This design was run with a modified .lib file in place of the original IHP SG13G2 PDK's. Gate delays, capacitances and power were changed (see the excerpt below), so these are not the results of the original IHP SG13G2. The PDK's .lef, .gds and wire RC files are unchanged.

[src/rtl/mat_proc_mem_responder.sv]
// Memory responder for the matrix processor: fixed-latency reads over a
// single-port SRAM, with a posted write buffer and a one-word read cache.
module mat_proc_mem_responder #(
  parameter int WIDTH     = 32,
  parameter int ADDR_BITS = 12,
  parameter int WB_DEPTH  = 4
) (
  input  logic                 clk,
  input  logic                 rst_n,
  input  logic [WIDTH-1:0]     readAddr,
  output logic [WIDTH-1:0]     dataIn,
  input  logic [WIDTH-1:0]     writeAddr,
  input  logic [WIDTH-1:0]     writeData,
  input  logic                 writeEn,
  output logic                 sramEn,
  output logic                 sramWe,
  output logic [ADDR_BITS-1:0] sramAddr,
  output logic [WIDTH-1:0]     sramWData,
  input  logic [WIDTH-1:0]     sramRData,
  output logic                 wbEmpty,
  output logic                 wbOverflow
);

  localparam int PW = $clog2(WB_DEPTH);
  localparam int CW = PW + 1;
  localparam logic [CW-1:0] FULL = CW'(WB_DEPTH);

  logic [ADDR_BITS-1:0] r_idx;
  logic [ADDR_BITS-1:0] w_idx;
  logic                 unused_addr_bits;

  logic [ADDR_BITS-1:0] wb_idx  [WB_DEPTH];
  logic [WIDTH-1:0]     wb_data [WB_DEPTH];
  logic [PW-1:0]        wr_ptr;
  logic [PW-1:0]        rd_ptr;
  logic [CW-1:0]        count;
  logic [CW-1:0]        count_nxt;
  logic                 wb_empty_q;
  logic                 overflow_q;

  logic                 last_valid;
  logic [ADDR_BITS-1:0] last_addr;
  logic [WIDTH-1:0]     held_word;
  logic                 held_from_sram;
  logic [WIDTH-1:0]     held_eff;
  logic [WIDTH-1:0]     data_q;
  logic                 rd_sram_q;

  logic [PW-1:0]        slot;
  logic                 fwd_hit;
  logic [WIDTH-1:0]     fwd_data;
  logic                 held_hit;
  logic                 miss;
  logic                 drain;
  logic                 full;
  logic                 enq;
  logic                 deq;
  logic                 drop;
  logic                 held_upd;

  assign r_idx = readAddr[ADDR_BITS+1:2];
  assign w_idx = writeAddr[ADDR_BITS+1:2];
  assign unused_addr_bits = ^{readAddr[WIDTH-1:ADDR_BITS+2], readAddr[1:0],
                              writeAddr[WIDTH-1:ADDR_BITS+2], writeAddr[1:0]};

  // Walk entries oldest to youngest so the youngest match wins.
  always_comb begin
    fwd_hit  = 1'b0;
    fwd_data = '0;
    slot     = '0;
    for (int i = 0; i < WB_DEPTH; i++) begin
      slot = rd_ptr + PW'(i);
      if ((CW'(i) < count) && (wb_idx[slot] == r_idx)) begin
        fwd_hit  = 1'b1;
        fwd_data = wb_data[slot];
      end
    end
  end

  // A miss last cycle leaves the held word arriving on sramRData now.
  assign held_eff  = held_from_sram ? sramRData : held_word;
  assign held_hit  = last_valid && (last_addr == r_idx);
  assign miss      = !fwd_hit && !held_hit;
  assign drain     = !miss && (count != '0);
  assign deq       = drain;
  assign full      = (count == FULL);
  assign enq       = writeEn && (!full || deq);
  assign drop      = writeEn && full && !deq;
  assign held_upd  = enq && (w_idx == r_idx);
  assign count_nxt = count + CW'(enq) - CW'(deq);

  assign sramEn     = rst_n && (miss || drain);
  assign sramWe     = rst_n && drain;
  assign sramAddr   = miss ? r_idx : wb_idx[rd_ptr];
  assign sramWData  = wb_data[rd_ptr];
  assign dataIn     = rd_sram_q ? sramRData : data_q;
  assign wbEmpty    = wb_empty_q;
  assign wbOverflow = overflow_q;

  always_ff @(posedge clk) begin
    if (enq) begin
      wb_idx[wr_ptr]  <= w_idx;
      wb_data[wr_ptr] <= writeData;
    end
  end

  always_ff @(posedge clk or negedge rst_n) begin
    if (!rst_n) begin
      wr_ptr         <= '0;
      rd_ptr         <= '0;
      count          <= '0;
      wb_empty_q     <= 1'b1;
      overflow_q     <= 1'b0;
      last_valid     <= 1'b0;
      last_addr      <= '0;
      held_word      <= '0;
      held_from_sram <= 1'b0;
      data_q         <= '0;
      rd_sram_q      <= 1'b0;
    end else begin
      if (enq) wr_ptr <= wr_ptr + 1'b1;
      if (deq) rd_ptr <= rd_ptr + 1'b1;
      count      <= count_nxt;
      wb_empty_q <= (count_nxt == '0);
      if (drop) overflow_q <= 1'b1;
      last_valid <= 1'b1;
      last_addr  <= r_idx;
      rd_sram_q  <= miss;
      data_q     <= fwd_hit ? fwd_data : held_eff;
      // A write to the newly held address supersedes both forward and SRAM data.
      held_word      <= held_upd ? writeData : (fwd_hit ? fwd_data : held_eff);
      held_from_sram <= miss && !held_upd;
    end
  end

endmodule

[config.mk]
export PLATFORM = ihp-sg13g2
export DESIGN_NAME = mat_proc_mem_responder
export DESIGN_NICKNAME = d
export VERILOG_FILES = /design/src/rtl/mat_proc_mem_responder.sv
export SDC_FILE = /design/constraint.sdc
export NUM_CORES = 1
export LEC_CHECK = 0
export BUFFER_PORTS_ARGS = -buffer_cell sg13g2_buf_4
export CAP_MARGIN = 10
export CORE_MARGIN = 25
export CORE_UTILIZATION = 35
export DETAILED_ROUTE_END_ITERATION = 7
export HOLD_SLACK_MARGIN = 0.02
export LIB_FILES = /design/modified/sg13g2_stdcell_typ_1p20V_25C.lib
export SLEW_MARGIN = 20
export SYNTH_ARGS = -nofsm -noshare
export SYNTH_HDL_FRONTEND = slang
export SYNTH_SLANG_ARGS = --single-unit
[constraint.sdc]
create_clock -name clk -period 8.9 [get_ports clk]
set_input_delay 2.67 -clock clk [delete_from_list [all_inputs] [get_ports clk]]
set_output_delay 2.67 -clock clk [all_outputs]
set_load 0.02 [all_outputs]
[ihp-sg13g2_excerpts/config.mk]
# From ihp-sg13g2/config.mk (excerpt)
# The design's config.mk overrides what is set with ?=.
export DONT_USE_CELLS += \
sg13g2_lgcp_1 \
sg13g2_sighold \
sg13g2_slgcp_1 \
sg13g2_dfrbp_2
export CORE_MARGIN ?= 17.5
export PLACE_DENSITY ?= 0.65
export MIN_ROUTING_LAYER    ?= Metal2
export MAX_ROUTING_LAYER    ?= Metal5
[ihp-sg13g2_excerpts/tech.lef]
# From ihp-sg13g2/lef/sg13g2_tech.lef (excerpt)
LAYER Metal1
  TYPE ROUTING ;
  DIRECTION HORIZONTAL ;
  PITCH 0.42 ;
  WIDTH 0.16 ;
END Metal1
LAYER Metal2
  TYPE ROUTING ;
  DIRECTION VERTICAL ;
  PITCH 0.48 ;
  WIDTH 0.20 ;
END Metal2
LAYER Metal3
  TYPE ROUTING ;
  DIRECTION HORIZONTAL ;
  PITCH 0.42 ;
  WIDTH 0.20 ;
END Metal3
LAYER Metal4
  TYPE ROUTING ;
  DIRECTION VERTICAL ;
  PITCH 0.48 ;
  WIDTH 0.20 ;
END Metal4
LAYER Metal5
  TYPE ROUTING ;
  DIRECTION HORIZONTAL ;
  PITCH 0.42 ;
  WIDTH 0.20 ;
END Metal5
# From ihp-sg13g2/lef/sg13g2_stdcell.lef (excerpt)
SITE CoreSite
  CLASS CORE ;
  SIZE 0.48 BY 3.78 ;
END CoreSite
[ihp-sg13g2_excerpts/setRC.tcl]
# From ihp-sg13g2/setRC.tcl (excerpt)
# Resistance in kohm and capacitance in pF, per um of wire. Final timing uses extracted values instead.
set_layer_rc -layer Metal2 -resistance 2.53519E-03 -capacitance 1.69121E-04
set_layer_rc -layer Metal3 -resistance 1.54329E-03 -capacitance 1.82832E-04
set_layer_rc -layer Metal4 -resistance 6.31424E-04 -capacitance 1.66454E-04
set_layer_rc -layer Metal5 -resistance 6.84051E-04 -capacitance 8.57431E-05
set_wire_rc -signal -resistance 2.07259E-03 -capacitance 1.73072E-04
set_wire_rc -clock -resistance 2.48603E-03 -capacitance 1.44812E-04
[ihp-sg13g2_excerpts/modified/cells.lib]
/* modified .lib (not the original values) */
/* An excerpt, not the whole library; the values are the modified ones that the flow read. Cells:
   for some kinds of gate, the type with the most instances after synthesis of run 1. Some cells of
   the worst setup path after layout of run 1 are included. Some of that path's arcs have their
   delay table, with only the index points near the path's slews and loads. Where several tables fit
   an arc's edges, the slowest sets its delay; tables that set no delay on this path are left out.
   Further tables are examples, with their first few index points only. Other cells, attributes and
   tables are omitted. */
/* /design/modified/sg13g2_stdcell_typ_1p20V_25C.lib (modified) */
library (sg13g2_stdcell_typ_1p20V_25C) {
  delay_model : table_lookup;
  capacitive_load_unit (1,pf);
  leakage_power_unit : "1pW";
  time_unit : "1ns";
  voltage_unit : "1V";
  nom_voltage : 1.2;
  power_lut_template (POWER_7x7ds1) {
    variable_1 : input_transition_time;
    variable_2 : total_output_net_capacitance;
  }
  lu_table_template (TIMING_DELAY_7x7ds1) {
    variable_1 : input_net_transition;
    variable_2 : total_output_net_capacitance;
  }
  power_lut_template (passive_POWER_7x1ds1) {
    variable_1 : input_transition_time;
  }
  cell (sg13g2_a21oi_1) {
    area : 9.072;
    cell_leakage_power : 100.74;
    pin (Y) {
      direction : "output";
      function : "!((A1*A2)+B1)";
      timing () {
        related_pin : "A1";
        timing_sense : negative_unate;
        timing_type : combinational;
        cell_rise (TIMING_DELAY_7x7ds1) {
          index_1 ("0.0186, 0.0966");
          index_2 ("0.001, 0.0234");
          values ( \
            "0.0497248, 0.189425", \
            "0.0770067, 0.223832" \
          );
        }
      }
    }
    pin (A1) {
      direction : "input";
      capacitance : 0.00262211;
      rise_capacitance : 0.00259775;
      fall_capacitance : 0.00264647;
    }
    pin (A2) {
      direction : "input";
      capacitance : 0.00265306;
      rise_capacitance : 0.00269336;
      fall_capacitance : 0.00261275;
    }
    pin (B1) {
      direction : "input";
      capacitance : 0.00250411;
      rise_capacitance : 0.00256546;
      fall_capacitance : 0.00244278;
    }
  }
  cell (sg13g2_and2_1) {
    area : 9.072;
    cell_leakage_power : 93.5748;
    pin (X) {
      direction : "output";
      function : "(A*B)";
      timing () {
        related_pin : "A";
        timing_sense : positive_unate;
        timing_type : combinational;
        cell_rise (TIMING_DELAY_7x7ds1) {
          index_1 ("0.0186, 0.0966");
          index_2 ("0.001, 0.0234, 0.039");
          values ( \
            "0.0696124, 0.141836, 0.187724", \
            "0.103412, 0.176657, 0.222466" \
          );
        }
      }
    }
    pin (A) {
      direction : "input";
      capacitance : 0.00289852;
      rise_capacitance : 0.00290058;
      fall_capacitance : 0.00289644;
    }
    pin (B) {
      direction : "input";
      capacitance : 0.00289118;
      rise_capacitance : 0.00295203;
      fall_capacitance : 0.00283032;
    }
  }
  cell (sg13g2_buf_1) {
    area : 7.2576;
    cell_leakage_power : 109.214;
    pin (X) {
      direction : "output";
      function : "A";
      timing () {
        related_pin : "A";
        timing_sense : positive_unate;
        timing_type : combinational;
        cell_fall (TIMING_DELAY_7x7ds1) {
          index_1 ("0.174, 0.3294");
          index_2 ("0.0234, 0.039, 0.0648");
          values ( \
            "0.266446, 0.323591, 0.417467", \
            "0.31718, 0.37417, 0.468151" \
          );
        }
      }
    }
    pin (A) {
      direction : "input";
      capacitance : 0.00201442;
      rise_capacitance : 0.00204053;
      fall_capacitance : 0.0019883;
    }
  }
  cell (sg13g2_buf_4) {
    area : 14.5152;
    pin (X) {
      direction : "output";
      function : "A";
      timing () {
        related_pin : "A";
        timing_sense : positive_unate;
        timing_type : combinational;
        cell_fall (TIMING_DELAY_7x7ds1) {
          index_1 ("0.0186, 0.0966, 0.174");
          index_2 ("0.001, 0.0936, 0.156");
          values ( \
            "0.101785, 0.206433, 0.264156", \
            "0.162748, 0.26904, 0.327019", \
            "0.202976, 0.312668, 0.370595" \
          );
        }
      }
    }
    pin (A) {
      direction : "input";
      capacitance : 0.00329491;
      rise_capacitance : 0.00343469;
      fall_capacitance : 0.00315515;
    }
  }
  cell (sg13g2_dfrbpq_1) {
    area : 48.9888;
    cell_leakage_power : 423.728;
    pin (Q) {
      direction : "output";
      function : "IQ";
      timing () {
        related_pin : "CLK";
        timing_sense : non_unate;
        timing_type : rising_edge;
        cell_rise (TIMING_DELAY_7x7ds1) {
          index_1 ("0.0186, 0.0966, 0.174");
          index_2 ("0.001, 0.0234");
          values ( \
            "0.223526, 0.316825", \
            "0.277253, 0.371374", \
            "0.313959, 0.407907" \
          );
        }
      }
    }
    pin (CLK) {
      direction : "input";
      capacitance : 0.0026312;
      rise_capacitance : 0.00282088;
      fall_capacitance : 0.00240989;
      internal_power () {
        rise_power (passive_POWER_7x1ds1) {
          index_1 ("0.0186, 0.0966, 0.174");
          values ( \
            "0.0124829, 0.0120464, 0.0120762" \
          );
        }
      }
    }
    pin (D) {
      direction : "input";
      capacitance : 0.00134864;
      rise_capacitance : 0.00133905;
      fall_capacitance : 0.00135823;
    }
    pin (RESET_B) {
      direction : "input";
      capacitance : 0.00483233;
      rise_capacitance : 0.00484176;
      fall_capacitance : 0.00482446;
    }
    ff (IQ,IQN) {
      clear : "RESET_B'";
      clocked_on : "CLK";
      next_state : "D";
    }
  }
  cell (sg13g2_inv_1) {
    area : 5.4432;
    cell_leakage_power : 69.3035;
    pin (Y) {
      direction : "output";
      function : "!(A)";
      timing () {
        related_pin : "A";
        timing_sense : negative_unate;
        timing_type : combinational;
        cell_fall (TIMING_DELAY_7x7ds1) {
          index_1 ("0.174, 0.3294");
          index_2 ("0.001, 0.0234");
          values ( \
            "0.0483905, 0.145819", \
            "0.0614094, 0.194726" \
          );
        }
      }
    }
    pin (A) {
      direction : "input";
      capacitance : 0.00344094;
      rise_capacitance : 0.00350304;
      fall_capacitance : 0.00337885;
    }
  }
  cell (sg13g2_mux2_1) {
    area : 18.144;
    cell_leakage_power : 165.047;
    pin (X) {
      direction : "output";
      function : "(!S*A0)+(S*A1)";
      timing () {
        related_pin : "A0";
        timing_sense : positive_unate;
        timing_type : combinational;
        cell_rise (TIMING_DELAY_7x7ds1) {
          index_1 ("0.0186, 0.0966, 0.174");
          index_2 ("0.001, 0.0234, 0.039");
          values ( \
            "0.0839835, 0.159055, 0.206242", \
            "0.121735, 0.19716, 0.24445", \
            "0.147425, 0.2238, 0.271242" \
          );
        }
      }
      internal_power () {
        related_pin : "S";
        rise_power (POWER_7x7ds1) {
          index_1 ("0.0186, 0.0966, 0.174");
          index_2 ("0.001, 0.0234, 0.039");
          values ( \
            "0.0118906, 0.0123892, 0.0124252", \
            "0.0117709, 0.0122442, 0.0123207", \
            "0.01173, 0.0121106, 0.0121913" \
          );
        }
      }
    }
    pin (A0) {
      direction : "input";
      capacitance : 0.00275274;
      rise_capacitance : 0.00279478;
      fall_capacitance : 0.0027107;
    }
    pin (A1) {
      direction : "input";
      capacitance : 0.00285576;
      rise_capacitance : 0.00289763;
      fall_capacitance : 0.0028139;
    }
    pin (S) {
      direction : "input";
      capacitance : 0.00499981;
      rise_capacitance : 0.00504562;
      fall_capacitance : 0.00495399;
    }
  }
  cell (sg13g2_nand2_1) {
    area : 7.2576;
    cell_leakage_power : 57.6844;
    pin (Y) {
      direction : "output";
      function : "!(A*B)";
      internal_power () {
        related_pin : "B";
        rise_power (POWER_7x7ds1) {
          index_1 ("0.0186, 0.0966, 0.174");
          index_2 ("0.001, 0.0234, 0.039");
          values ( \
            "0.00251278, 0.00270283, 0.00267104", \
            "0.00231626, 0.00252747, 0.00253417", \
            "0.00246613, 0.00244804, 0.00249584" \
          );
        }
      }
    }
    pin (A) {
      direction : "input";
      capacitance : 0.00363627;
      rise_capacitance : 0.00368883;
      fall_capacitance : 0.00358372;
    }
    pin (B) {
      direction : "input";
      capacitance : 0.00375243;
      rise_capacitance : 0.003901;
      fall_capacitance : 0.00360385;
    }
  }
  cell (sg13g2_nand4_1) {
    area : 10.8864;
    pin (Y) {
      direction : "output";
      function : "!(A*B*C*D)";
      timing () {
        related_pin : "B";
        timing_sense : negative_unate;
        timing_type : combinational;
        cell_fall (TIMING_DELAY_7x7ds1) {
          index_1 ("0.174, 0.3294, 0.6408");
          index_2 ("0.001, 0.0234");
          values ( \
            "0.160595, 0.433117", \
            "0.197614, 0.509891", \
            "0.249715, 0.637302" \
          );
        }
      }
    }
    pin (A) {
      direction : "input";
      capacitance : 0.0036175;
      rise_capacitance : 0.00365711;
      fall_capacitance : 0.00357787;
    }
    pin (B) {
      direction : "input";
      capacitance : 0.00379303;
      rise_capacitance : 0.00391479;
      fall_capacitance : 0.00367125;
    }
    pin (C) {
      direction : "input";
      capacitance : 0.00381663;
      rise_capacitance : 0.00395441;
      fall_capacitance : 0.00367885;
    }
    pin (D) {
      direction : "input";
      capacitance : 0.00377917;
      rise_capacitance : 0.0039328;
      fall_capacitance : 0.00362555;
    }
  }
  cell (sg13g2_nor2b_1) {
    area : 9.072;
    cell_leakage_power : 132.863;
    pin (Y) {
      direction : "output";
      function : "!(A+!B_N)";
    }
    pin (A) {
      direction : "input";
      capacitance : 0.00377129;
      rise_capacitance : 0.00386662;
      fall_capacitance : 0.00367596;
    }
    pin (B_N) {
      direction : "input";
      capacitance : 0.00292305;
      rise_capacitance : 0.00296201;
      fall_capacitance : 0.0028841;
    }
  }
  cell (sg13g2_nor3_1) {
    area : 9.072;
    pin (Y) {
      direction : "output";
      function : "!(A+B+C)";
      timing () {
        related_pin : "C";
        timing_sense : negative_unate;
        timing_type : combinational;
        cell_fall (TIMING_DELAY_7x7ds1) {
          index_1 ("0.0186, 0.0966, 0.174, 0.3294");
          index_2 ("0.039, 0.0648, 0.108");
          values ( \
            "0.129945, 0.197342, 0.30892", \
            "0.189926, 0.258082, 0.370498", \
            "0.239538, 0.314531, 0.430051", \
            "0.31705, 0.40841, 0.538823" \
          );
        }
      }
    }
    pin (A) {
      direction : "input";
      capacitance : 0.00388416;
      rise_capacitance : 0.00383147;
      fall_capacitance : 0.00393685;
    }
    pin (B) {
      direction : "input";
      capacitance : 0.00389872;
      rise_capacitance : 0.00388632;
      fall_capacitance : 0.00391113;
    }
    pin (C) {
      direction : "input";
      capacitance : 0.0037394;
      rise_capacitance : 0.00383927;
      fall_capacitance : 0.00363953;
    }
  }
  cell (sg13g2_o21ai_1) {
    area : 9.072;
    cell_leakage_power : 69.652;
    pin (Y) {
      direction : "output";
      function : "!((A1+A2)*B1)";
      timing () {
        related_pin : "A2";
        timing_sense : negative_unate;
        timing_type : combinational;
        cell_rise (TIMING_DELAY_7x7ds1) {
          index_1 ("0.174, 0.3294, 0.6408");
          index_2 ("0.001, 0.0234, 0.039");
          values ( \
            "0.108542, 0.286795, 0.394957", \
            "0.138326, 0.351492, 0.466028", \
            "0.182284, 0.454787, 0.590403" \
          );
        }
      }
    }
    pin (A1) {
      direction : "input";
      capacitance : 0.00313554;
      rise_capacitance : 0.00322169;
      fall_capacitance : 0.0030494;
    }
    pin (A2) {
      direction : "input";
      capacitance : 0.00310676;
      rise_capacitance : 0.00328061;
      fall_capacitance : 0.0029329;
    }
    pin (B1) {
      direction : "input";
      capacitance : 0.00298496;
      rise_capacitance : 0.00306865;
      fall_capacitance : 0.00290127;
    }
  }
  cell (sg13g2_or2_1) {
    area : 9.072;
    cell_leakage_power : 118.342;
    pin (X) {
      direction : "output";
      function : "(A+B)";
      timing () {
        related_pin : "A";
        timing_sense : positive_unate;
        timing_type : combinational;
        cell_rise (TIMING_DELAY_7x7ds1) {
          index_1 ("0.0186, 0.0966, 0.174");
          index_2 ("0.001, 0.0234");
          values ( \
            "0.0868047, 0.188405", \
            "0.144037, 0.246443", \
            "0.180945, 0.284691" \
          );
        }
      }
    }
    pin (A) {
      direction : "input";
      capacitance : 0.00286375;
      rise_capacitance : 0.00285279;
      fall_capacitance : 0.0028747;
    }
    pin (B) {
      direction : "input";
      capacitance : 0.00266466;
      rise_capacitance : 0.00272479;
      fall_capacitance : 0.00260451;
    }
  }
  cell (sg13g2_tiehi) {
    area : 7.2576;
    cell_leakage_power : 31.3557;
    pin (L_HI) {
      direction : "output";
      function : "1";
    }
  }
  cell (sg13g2_xnor2_1) {
    area : 14.5152;
    cell_leakage_power : 109.07;
    pin (Y) {
      direction : "output";
      function : "!(A^B)";
      timing () {
        related_pin : "A";
        timing_sense : positive_unate;
        timing_type : combinational;
        when : "B";
        cell_rise (TIMING_DELAY_7x7ds1) {
          index_1 ("0.3294, 0.6408, 1.263");
          index_2 ("0.001, 0.0234");
          values ( \
            "0.144837, 0.212065", \
            "0.184203, 0.258", \
            "0.235829, 0.321209" \
          );
        }
      }
    }
    pin (A) {
      direction : "input";
      capacitance : 0.00640884;
      rise_capacitance : 0.00644668;
      fall_capacitance : 0.006371;
    }
    pin (B) {
      direction : "input";
      capacitance : 0.00580067;
      rise_capacitance : 0.00582496;
      fall_capacitance : 0.00577639;
    }
  }
}
Results with the modified .lib:
* Word level (Yosys, flattened, before mapping) *
Memory sizes are Yosys's and may differ from the RTL's.
Index checks and enable logic that the tools add are counted.

word-level totals
  flip-flop bits (word level) = 88
  latch bits = 0
  bits in writable memories = 176
  ROM bits = 0
  input bits = 131
  output and inout bits = 80
  logic and storage cells = 69
  memories kept = 2

operators by class
  add/sub/neg operators = 6
  multipliers = 0
  divide/modulo/power cells = 0
  magnitude comparators = 4
  equal/unequal tests = 7
  shift-type cells = 0
  mux-type cells = 15
  bitwise operators = 0
  reduce and logical (&&, ||, !) cells = 24

memory list
  memory   depth  width  read ports  clocked after Yosys merged registers in  wr ports  RTL line  text
  wb_data  4      32     4           0                                        1         33        logic [WIDTH-1:0] wb_data [WB_DEPTH];
  wb_idx   4      12     4           0                                        1         32        logic [ADDR_BITS-1:0] wb_idx [WB_DEPTH];

operators with widths
  kind                                                                         number
  32-bit two-way mux                                                           8
  12-bit equality test                                                         6
  1-bit logical AND                                                            14
  12-bit two-way mux                                                           1
  1-bit logical NOT                                                            6
  1-bit by 3-bit less-than comparator with 1-bit output, first input constant  2
  2-bit by 3-bit less-than comparator with 1-bit output, first input constant  2
  1-bit two-way mux                                                            6
  2-bit by 1-bit adder with 2-bit output, second input constant                2
  2-bit adder, second input constant                                           2
  3-bit by 1-bit adder with 3-bit output                                       1
  3-bit equality test, second input constant                                   1
  3-bit logical NOT                                                            1
  3-bit nonzero test                                                           1
  3-bit by 1-bit subtractor with 3-bit output                                  1
  1-bit logical OR                                                             2

* Longest topological paths before layout *
Gate-level depths: netlist of run 1.
An unclocked memory read counts as a cell.

  depth after elaboration = 16
  depth in mapped cells = 17
  gate-level depth less buffers = 9

* Worst setup path before layout of run 1 *
Ideal clock, no wire load.

  path type = in2out
  from = input port readAddr[11]
  to = output port sramAddr[1]
  arrival = 4.866 ns
  required time = 6.230 ns
  slack = 1.364 ns
  stages = 12
  buffers on the path = 5
  path through = buf_1 -> xor2_1 -> or4_1 -> a221oi_1 -> buf_2 -> nor2b_1 -> buf_2 -> or2_1 -> nor3_1 -> buf_4 -> buf_4 -> o21ai_1

between the ends
  cells in the longest elaborated chain, start to end = 9
  elaborated cells between the ends (all ways) = 18
  those cells by class = eq/ne: 5; mux: 5; reduce/logical: 8

RTL lines
  item                            RTL line  text
  from (decl)                     10        input logic [WIDTH-1:0] readAddr,
  12-bit equality test            73        if ((CW'(i) < count) && (wb_idx[slot] == r_idx)) begin
  1-bit logical AND               73
  1-bit two-way mux (4 in a row)  73
  1-bit logical NOT               83        assign miss = !fwd_hit && !held_hit;
  1-bit logical AND *             83
  12-bit two-way mux *            94        assign sramAddr = miss ? r_idx : wb_idx[rd_ptr];
  to (decl)                       17        output logic [ADDR_BITS-1:0] sramAddr,

Mark *: on every way between the ends. The rest lies on a longest branch, timed or not.

* Final worst setup path of run 1 *
  from = input port readAddr[10]
  to = output port sramEn

between the ends
  cells in the longest elaborated chain, start to end = 12
  elaborated cells between the ends (all ways) = 21
  those cells by class = eq/ne: 5; mux: 4; reduce/logical: 12

RTL lines
  item                            RTL line  text
  12-bit equality test            73
  1-bit logical AND               73
  1-bit two-way mux (4 in a row)  73
  1-bit logical NOT               83
  1-bit logical AND *             83
  1-bit logical NOT               84        assign drain = !miss && (count != '0);
  1-bit logical AND               84
  1-bit logical OR *              92        assign sramEn = rst_n && (miss || drain);
  1-bit logical AND *             92
  to (decl)                       15        output logic sramEn,

Marked as above.

* The excerpt's cells in the synthesized netlist of run 1 *
cells by type
  library cell      number  area of all instances (sq um)
  mux2_1            437     7928.9
  dfrbpq_1          264     12933.0
  nand2_1           189     1371.7
  buf_1             144     1045.1
  a21oi_1           140     1270.1
  nor2b_1           94      852.8
  o21ai_1           74      671.3
  xnor2_1           69      1001.5
  inv_1             43      234.1
  and2_1            37      335.7
  nand4_1           22      239.5
  buf_4             11      159.7
  or2_1             8       72.6
  nor3_1            5       45.4
  tiehi             1       7.3
  other types (23)  288     4666.3
  total             1826    32834.9

* Worst setup path after layout of run 1, arc by arc *
Extracted parasitics: loads include the wires, and delays are computed at the effective capacitance, not at the whole load.

start of the path
  path type = in2out
  arrival at the input port = 2.6700 ns

arc by arc
  library cell  pins   transitions  input wire delay (ns)  input slew (ns)  output load (pF)  arc delay (ns)
  buf_4         A->X   rise->rise   0.0002                 0.0003           0.0187            0.1229
  buf_1         A->X   rise->rise   0.0004                 0.0557           0.0654            0.4045
  xnor2_1       A->Y   rise->rise   0.0013                 0.4402           0.0047            0.1703
  nand4_1       D->Y   rise->fall   0.0000                 0.1085           0.0144            0.3062
  o21ai_1       A2->Y  fall->rise   0.0002                 0.2771           0.0312            0.3859
  nand4_1       B->Y   rise->fall   0.0002                 0.3509           0.0149            0.3981
  nand2_1       B->Y   fall->rise   0.0002                 0.3161           0.0046            0.1449
  nor3_1        C->Y   rise->fall   0.0000                 0.1123           0.0444            0.2133
  buf_1         A->X   fall->fall   0.0010                 0.2559           0.0383            0.3471
  o21ai_1       A2->Y  fall->rise   0.0003                 0.2040           0.0148            0.2280
  inv_1         A->Y   rise->fall   0.0004                 0.1947           0.0063            0.0742
  buf_4         A->X   fall->fall   0.0001                 0.0519           0.0228            0.1525

end of the path
  arrival = 5.6224 ns
  required time = 6.2300 ns
  slack = 0.6076 ns

Results with the modified .lib:
==> results of run 1 <==
## worst max-delay path: stages
cell and delay (ps):
buf_4 120, buf_1 400, xnor2_1 170, nand4_1 310
o21ai_1 390, nand4_1 400, nand2_1 140, nor3_1 210
buf_1 350, o21ai_1 230, inv_1 70, buf_4 150
## through the flow
stage | hold WS, ps | instance area, µm² | setup WS (ps) | std cells
after CTS | 429.6 | 37670 | 682.7 | 2191
after detailed placement | 410.7 | 35450 | 688.5 | 2142
after global placement | 406.9 | 35450 | 699.3 | 2142
after global routing | 440.3 | 37670 | 291.0 | 2191
after floorplan | 410.5 | 34110 | 1364 | 2002
final | 430.4 | 37670 | 607.6 | 2191
## layout by cell type (no fill, tap or decap), types with 7 or more instances in the layout
master / count
nor4_1: 9
nand3b_1: 12
buf_4: 170
tiehi: 177
nor2_1: 73
or2_1: 8
nand4_1: 22
inv_1: 43
and2_1: 37
mux2_1: 437
nor2b_1: 94
a21oi_1: 140
o21ai_1: 74
xnor2_1: 69
a221oi_1: 7
mux4_1: 38
dfrbpq_1: 264
nand3_1: 15
xor2_1: 11
nand2_1: 189
buf_16: 49
buf_1: 191
nand2b_1: 12
a22oi_1: 8
## layout make-up
class	instances	area (µm²)	share of cell area, %
Multi-Input combinational cell	1293	17110	45.42
Sequential cell	264	12930	34.33
Timing Repair Buffer	364	3881	10.30
Clock buffer	49	2223	5.900
Tie cell	177	1285	3.410
Inverter	44	241.3	0.6405
## final timing paths
check                                  start       endpoint  slack [ps]  cells after the start
worst max register to register     rd_ptr[1]  wb_data[0][4]        3020                     15
min in group asynchronous              rst_n      data_q[8]        2980                      2
worst min register to register     wr_ptr[0]      wr_ptr[0]         430                      1
worst min-delay path               wr_ptr[0]      wr_ptr[0]         430                      1
max in group asynchronous              rst_n       count[2]        3910                      6
worst max-delay path            readAddr[10]         sramEn         610                     12
## metal layers
layer / vias to the layer above / global-route usage (%) / share of wire (%)
Metal1: 7051 / - / -
Metal4: 2 / 0.009941 / 1.6
Metal5: - / 0 / 0.0085
Metal2: 6098 / 15.32 / 47
Metal3: 216 / 13.49 / 52
## synthesized netlist by cell type (all sizes together), types with 7 or more instances
cell / number
nand2: 189
or2: 8
xnor2: 69
nand4: 22
nor4: 10
a221oi: 7
a22oi: 8
mux4: 38
nand3b: 12
nor2b: 94
inv: 44
nand2b: 12
buf: 224
a21oi: 140
nor2: 73
mux2: 443
nor3: 9
xor2: 11
dfrbpq: 264
a21o: 7
o21ai: 74
and2: 37
nand3: 15
## cells by family after synthesis
family	share of synthesized area [%]
muxes	28.92
AOI/OAI and AO/OA	6.763
DFF	39.39
xor gates and xnor gates	3.537
buffers and inverters	8.477
other	0.02210
and+or+nand+nor	12.89
## state kept, by name, indices dropped and copies added (netlist names)
signal,count
wb_data,128
held_word,32
held_from_sram,1
wb_idx,48
count,3
rd_sram_q,1
last_valid,1
wbEmpty,1
last_addr,12
wbOverflow,1
data_q,32
wr_ptr,2
rd_ptr,2
## where the power goes
| part | switching, mW | total (mW) | internal, mW |
|---|---|---|---|
| combinational | 0.829 | 2.05 | 1.22 |
| sequential | 0.220 | 2.68 | 2.46 |
| clock | 0.367 | 1.46 | 1.09 |
==> results.tsv, run 1 <==
metric	value	unit
status	completed	
start_kind	input pin	
antenna_found_initial	0	
critPathCaptureType	primary output	
wl_per_cell	32.27	µm
yosysSeqAreaShare	39.39	%
p_per_area	164.1	mW/mm²
post_cts_resized	0	
ys_ff_latch	264	
cts_sinks	264	
metal2Wirelength	33080	µm
first_iter_violations	666	
max_freq	120.6	MHz
synthCells	1826	
fin_nets	2317	
area_growth	14.74	%
coreArea	0.09246	mm²
initial_utilization	35.51	%
cap_violations	0	
avgSynthCellArea	17.98	µm²
route.detailed.drc	0	
hold_class	flop to flop	
p_leak	2128	nW
synth_area	0.03284	mm²
first_pass_iters	5	
grt-ovfl-total	0	
synth.area.top_cells	dfrbpq_1, mux2_1, mux4_1	
io_pins	211	
route.metal4.wl	1133	µm
gp_congestion	0.5529	
chipWidth	356.3	µm
cts.clk_slew.worst_paths	40	ps
crit_arrival	5620	ps
root_buffer	buf_16	
finalClockSkew	23.53	ps
cp.required	6230	ps
synth.top_cell.area_share	39.39	%
worstSkewPairLatency	490	ps
dr_total_vias	13370	
irDropWorstVdd	2553	µV
n_fill_cell	5579	
layout-drive-gt1-share	10.77	%
cts_max_level	3	
die_y	356.3	µm
setup_tns	0	ps
drv_fanout	0	
postCtsSetupRepairBufs	0	
setup_viol	0	
yosys.area.top_type	dfrbpq_1	
grt_pass1_vias	14330	
synth_top_flop_cell	dfrbpq_1	
ctsHoldBuffers	0	
critical_path_class	input pin to primary output	
clockBufferDepth	3	
synth_cell_types	38	
numCtsBuffers	42	
die_area	0.1269	mm²
final_hold_viol_count	0	
wl_metal3	36480	µm
rsz0062_at_grt	no	
cts_tree	built	
tightest_slew	728.3	ps
grt_start_max_net_pins	9	
antenna_left	0	
hpwl	57440	µm
grt_pass1_wl	105600	µm
finalPower	6.181	mW
min_period	8292	ps
numPortBuffers	170	
post-route-period-util	93.17	%
diodes	0	
num_tap_cells	0	
worst-path-max-fanout	8	
slew_violations	0	
std_cell_rows	80	
routed_wl	70700	µm
vias_per_cell	6.101	
ys_warn_count	1	
grt_use_total	7.179	%
relSlewSlack	70.95	%
utilization	40.75	%
Power figures use the tool's default switching activity.
==> run 2: changes to the inputs <==
Clock period 8.9 ns to 9.02 ns, I/O delays scaled along.
Results with the modified .lib:
==> results.tsv, run 2 (synthesis results as in run 1) <==
metric	value	unit	change
antenna_left	0		unchanged
hold_depth	1		unchanged
vias_per_cell	6.094		was 6.101
io_pins	211		unchanged
first_pass_iters	4		was 5
min_period	8633	ps	
largest_reg_flops	128		unchanged
preCtsSetupSlack	454.0	ps	was 688.5 ps
p_per_area	162.0	mW/mm²	was 164.1 mW/mm²
cap_violations	0		unchanged
drv_fanout	0		unchanged
dr_total_vias	13370		about the same
die_area	0.1269	mm²	unchanged
rsz0062_at_grt	no		unchanged
numPortBuffers	170		unchanged
routed_wl	70950	µm	was 70700 µm
hpwl	57930	µm	was 57440 µm
crit_arrival	5930	ps	was 5620 ps
initial_utilization	35.51	%	unchanged
hold_class	flop to flop		unchanged
diodes	0		unchanged
first_iter_violations	542		was 666
critical_path_class	input pin to primary output		unchanged
post_dp_cell_area	0.03549	mm²	was 0.03545 mm²
final_common_cell	mux2_1		unchanged
path_cells	buf_4 -> buf_2 -> xnor2_1 -> and4_1 -> a22oi_1 -> nor2b_1 -> or2_1 -> nor3_1 -> buf_2 -> mux2_1 -> buf_4		was buf_4 -> buf_1 -> xnor2_1 -> nand4_1 -> o21ai_1 -> nand4_1 -> nand2_1 -> nor3_1 -> buf_1 -> o21ai_1 -> inv_1 -> buf_4
startpoint	readAddr[4]		was readAddr[10]
finalPower	6.108	mW	was 6.181 mW
cts_max_level	3		unchanged
dp.cells	2144		was 2142
chipWidth	356.3	µm	unchanged
instances_no_fill	2193		was 2191
final_hold_viol_count	0		unchanged
irDropWorstVdd	3413	µV	was 2553 µV
relSlewSlack	59.37	%	was 70.95%
hold_ws	436.0	ps	was 430.4 ps
reg.largest.list	wb_data (128), wb_idx (48)		unchanged
setup_ws	387.2	ps	was 607.6 ps
path_buf_inv	4		was 5
r2r_slack	2750	ps	was 3020 ps
utilization	40.78	%	was 40.75%
postCtsSetupRepairBufs	0		unchanged
critPathCaptureType	primary output		unchanged
finalClockSkew	18.55	ps	was 23.53 ps
top_register	wb_data		unchanged
die_y	356.3	µm	unchanged
grt-ovfl-total	0		unchanged
grt_start_max_net_pins	9		unchanged
coreArea	0.09246	mm²	unchanged
setup_tns	0	ps	unchanged
cts.clk_slew.worst_paths	40	ps	about the same
grt_pass1_vias	14390		was 14330
metal2Wirelength	33360	µm	was 33080 µm
slowest_stage	nor3_1		was buf_1
min_from	wr_ptr[0]		unchanged
start_kind	input pin		unchanged
tightest_slew	1019	ps	was 728.3 ps
route.detailed.drc	0		unchanged
root_buffer	buf_16		unchanged
p_leak	2128	nW	about the same
worst-path-max-fanout	8		unchanged
path_delay_family	simple AND/OR/NAND/NOR gates		was buffers and inverters
ctsHoldBuffers	0		unchanged
status	completed		unchanged
r2r_end	wb_data[0][26]		was wb_data[0][4]
numCtsBuffers	42		unchanged
grt_use_total	7.197	%	was 7.179%
stdcell_area	0.03771	mm²	was 0.03767 mm²
worstSkewPairLatency	480	ps	was 490 ps
cp_slowest_stage_delay	810	ps	was 400 ps
cts_sinks	264		unchanged
gp_congestion	0.5604		was 0.5529
setup_viol	0		unchanged
layout_common_cells	mux2_1, dfrbpq_1, buf_1		unchanged
clockBufferDepth	3		unchanged
post_cts_resized	0		unchanged
max_freq	115.8	MHz	
antenna_found_initial	0		unchanged
route.metal4.wl	1033	µm	was 1133 µm
area_growth	14.84	%	was 14.74%
num_tap_cells	0		unchanged
layout-drive-gt1-share	10.90	%	was 10.77%
r2r_cells	16		was 15
cts_tree	built		unchanged
fin_nets	2319		was 2317
wl_metal3	36540	µm	was 36480 µm
hold_path_end	wr_ptr[0]		unchanged
post-route-period-util	95.71	%	
reg2reg_from	rd_ptr[0]		was rd_ptr[1]
wl_per_cell	32.35	µm	was 32.27 µm
slew_violations	0		unchanged
std_cell_rows	80		unchanged
grt_pass1_wl	105900	µm	was 105600 µm
cp.required	6310	ps	was 6230 ps
==> run 2: cell count changes in the layout (fill, tap and decap cells not counted), sizes merged <==
cell,previous run,this run
buf,413,415
==> run 2: layout make-up <==
type                    instances  area, µm²
repair buffers                366       3915
clock buffers                  49       2223
tie cells                     177       1285
inverters                      44      241.3
fillers                      5580      54750
flip-flops and latches        264      12930
multi-input cells            1293      17110
==> run 2: worst max path at each step <==
stage / endpoint / slack (ps) / cells past startpoint
global route: sramAddr[10] / 210 / 11
CTS: sramAddr[10] / 450 / 11
detailed placement: sramAddr[10] / 450 / 11
global placement: sramAddr[4] / 590 / 11
floorplan: sramAddr[1] / 1410 / 12
finish: sramAddr[10] / 390 / 11
==> run 2: worst register-to-register path, stage delays in order (launching register included) <==
cell and delay, ps:
dfrbpq_1 440, buf_1 520, buf_1 440, buf_1 420
mux4_1 250, xor2_1 80, or4_1 170, a221oi_1 80
buf_1 380, nand2b_1 180, nand4_1 540, o21ai_1 620
nand3b_1 320, buf_1 480, buf_1 470, buf_1 450
mux2_1 270
==> run 2: routing by layer <==
layer / vias up / part of all wire (%) / global-route usage, %
Metal2: 6125 / 47 / 15.33
Metal5: - / 0.020 / 0
Metal4: 4 / 1.5 / 0.04639
Metal3: 191 / 51 / 13.52
Metal1: 7045 / - / -
==> run 2: power breakdown <==
group          switching [mW]  internal (mW)
sequential              0.213           2.42
combinational           0.832           1.21
clock                   0.358           1.07
==> run 3: changes to the inputs <==
Settings changed: RECOVER_POWER set to 25.
Results with the modified .lib:
==> results.tsv, run 3 (synthesis results as in run 1) <==
metric	value	unit	change
ctsHoldBuffers	0		unchanged
fin_nets	2319		unchanged
crit_arrival	5970	ps	was 5930 ps
num_tap_cells	0		unchanged
slew_violations	0		unchanged
multi_input_comb_area	0.01711	mm²	unchanged
final_hold_viol_count	0		unchanged
hold_class	flop to flop		unchanged
relSlewSlack	60.01	%	was 59.37%
max_freq	115.2	MHz	was 115.8 MHz
path_cells	buf_1 -> buf_1 -> xnor2_1 -> nand4_1 -> mux2_1 -> nor4_1 -> or2_1 -> nor3_1 -> buf_2 -> mux2_1 -> buf_4		was buf_4 -> buf_2 -> xnor2_1 -> and4_1 -> a22oi_1 -> nor2b_1 -> or2_1 -> nor3_1 -> buf_2 -> mux2_1 -> buf_4
path_delay_family	buffers and inverters		was simple AND/OR/NAND/NOR gates
cts_sinks	264		unchanged
drv_fanout	0		unchanged
preCtsSetupSlack	454.0	ps	unchanged
hold_ws	436.2	ps	was 436.0 ps
post_cts_resized	0		unchanged
top_register	wb_data		unchanged
wl_per_cell	32.35	µm	about the same
route.detailed.drc	0		unchanged
setup_viol	0		unchanged
r2r_cells	16		unchanged
grt_pass1_wl	105900	µm	unchanged
numCtsBuffers	42		unchanged
postCtsSetupRepairBufs	0		unchanged
diodes	0		unchanged
worst-path-stages	11		unchanged
p_switching	1.404	mW	was 1.403 mW
grt_pass1_vias	14390		unchanged
status	completed		unchanged
n_fill_cell	5590		was 5580
grt_start_max_net_pins	9		unchanged
finalClockSkew	18.81	ps	was 18.55 ps
start_kind	input pin		unchanged
power.share.combinational	33.3	%	was 33.4%
std_cell_rows	80		unchanged
cts.clk_slew.worst_paths	40	ps	about the same
initial_utilization	35.51	%	unchanged
post-route-period-util	96.23	%	was 95.71%
routed_wl	70940	µm	was 70950 µm
first_pass_iters	4		unchanged
regArea	0.01293	mm²	unchanged
vias_per_cell	6.087		was 6.094
hold_depth	1		unchanged
cts_tree	built		unchanged
worst-path-max-fanout	8		unchanged
p_leak	2128	nW	about the same
clockBufferDepth	3		unchanged
slowest_stage	nor3_1		unchanged
pwr-share-clk	23.5	%	about the same
dr_total_vias	13350		was 13370
grt-ovfl-total	0		unchanged
die_area	0.1269	mm²	unchanged
area_growth	14.58	%	was 14.84%
final_common_cell	mux2_1		unchanged
antenna_found_initial	0		unchanged
hpwl	57930	µm	unchanged
root_buffer	buf_16		unchanged
cts_max_level	3		unchanged
cp_slowest_stage_delay	800	ps	was 810 ps
cap_violations	0		unchanged
irDropWorstVdd	3413	µV	about the same
layout_common_cells	mux2_1, dfrbpq_1, buf_1		unchanged
critical_path_class	input pin to primary output		unchanged
first_iter_violations	567		was 542
coreArea	0.09246	mm²	unchanged
antenna_left	0		unchanged
critPathCaptureType	primary output		unchanged
die_y	356.3	µm	unchanged
chipWidth	356.3	µm	unchanged
reg.largest.list	wb_data (128), wb_idx (48)		unchanged
utilization	40.69	%	was 40.78%
largest_reg_flops	128		unchanged
min_period	8680	ps	was 8633 ps
p_per_area	162.2	mW/mm²	was 162.0 mW/mm²
path_buf_inv	4		unchanged
setup_ws	339.7	ps	was 387.2 ps
numPortBuffers	170		unchanged
cp.required	6310	ps	about the same
worstSkewPairLatency	480	ps	about the same
switching_share	23.00	%	was 22.96%
setup_tns	0	ps	unchanged
gp_congestion	0.5604		unchanged
rsz0062_at_grt	no		unchanged
grt_use_total	7.197	%	unchanged
power_frac_seq	43.2	%	about the same
tightest_slew	1003	ps	was 1019 ps
layout-drive-gt1-share	10.31	%	was 10.90%
p_int	4.698	mW	was 4.703 mW
io_pins	211		unchanged
run 3: changes by cell type in the layout (fill, tap and decap cells not counted):
cell    previous run  this run
buf_4            170       158
buf_1            190       202
and3_1             5         6
and3_2             1         0
run 3: power groups by stage:
stage,logic (mW),registers (mW),clock network (mW)
2_1_floorplan,1.71,2.56,0
3_3_place_gp,1.99,2.64,0
3_5_place_dp,2.02,2.66,0
4_1_cts,2.04,2.64,1.44
5_1_grt,2.18,2.68,1.49
6_report,2.03,2.64,1.44
run 3: worst paths after layout:
kind                         startpoint             end  slack [ps]
min reg2reg                   wr_ptr[0]       wr_ptr[0]         440
min in group asynchronous         rst_n       rd_ptr[0]        3520
max                        readAddr[12]    sramAddr[10]         340
max in group asynchronous         rst_n    last_addr[7]        4250
max reg2reg                   rd_ptr[0]  wb_data[0][26]        2690
min                           wr_ptr[0]       wr_ptr[0]         440
run 3: metrics by stage:
step	instances	instance area, µm²	total power, mW
global route	2193	37620	6.351
finish	2193	37620	6.104
CTS	2193	37710	6.118
detailed placement	2144	35490	4.679
global placement	2144	35490	4.627
floorplan	2002	34110	4.266
run 3: layout make-up:
| type | instances | share of cell area (%) |
|---|---|---|
| multi-input combinational | 1293 | 45.48 |
| clock buffer | 49 | 5.908 |
| tie | 177 | 3.415 |
| sequential | 264 | 34.38 |
| inverter | 44 | 0.6414 |
| timing repair buffer | 366 | 10.18 |
run 3: worst register-to-register path, stage delays in order (launching register included):
cell	delay (ps)
dfrbpq_1	450
buf_1	520
buf_1	440
buf_1	420
mux4_1	250
xor2_1	80
or4_1	200
a221oi_1	80
buf_1	390
nand2b_1	180
nand4_1	550
o21ai_1	620
nand3b_1	320
buf_1	470
buf_1	470
buf_1	450
mux2_1	260
run 3: metal layers:
| metal | track usage, % | wire length [µm] | vias up |
|---|---|---|---|
| Metal5 | 0 | 36 | - |
| Metal4 | 0.04639 | 1086 | 2 |
| Metal3 | 13.52 | 36520 | 189 |
| Metal2 | 15.33 | 33300 | 6111 |
| Metal1 | - | - | 7047 |
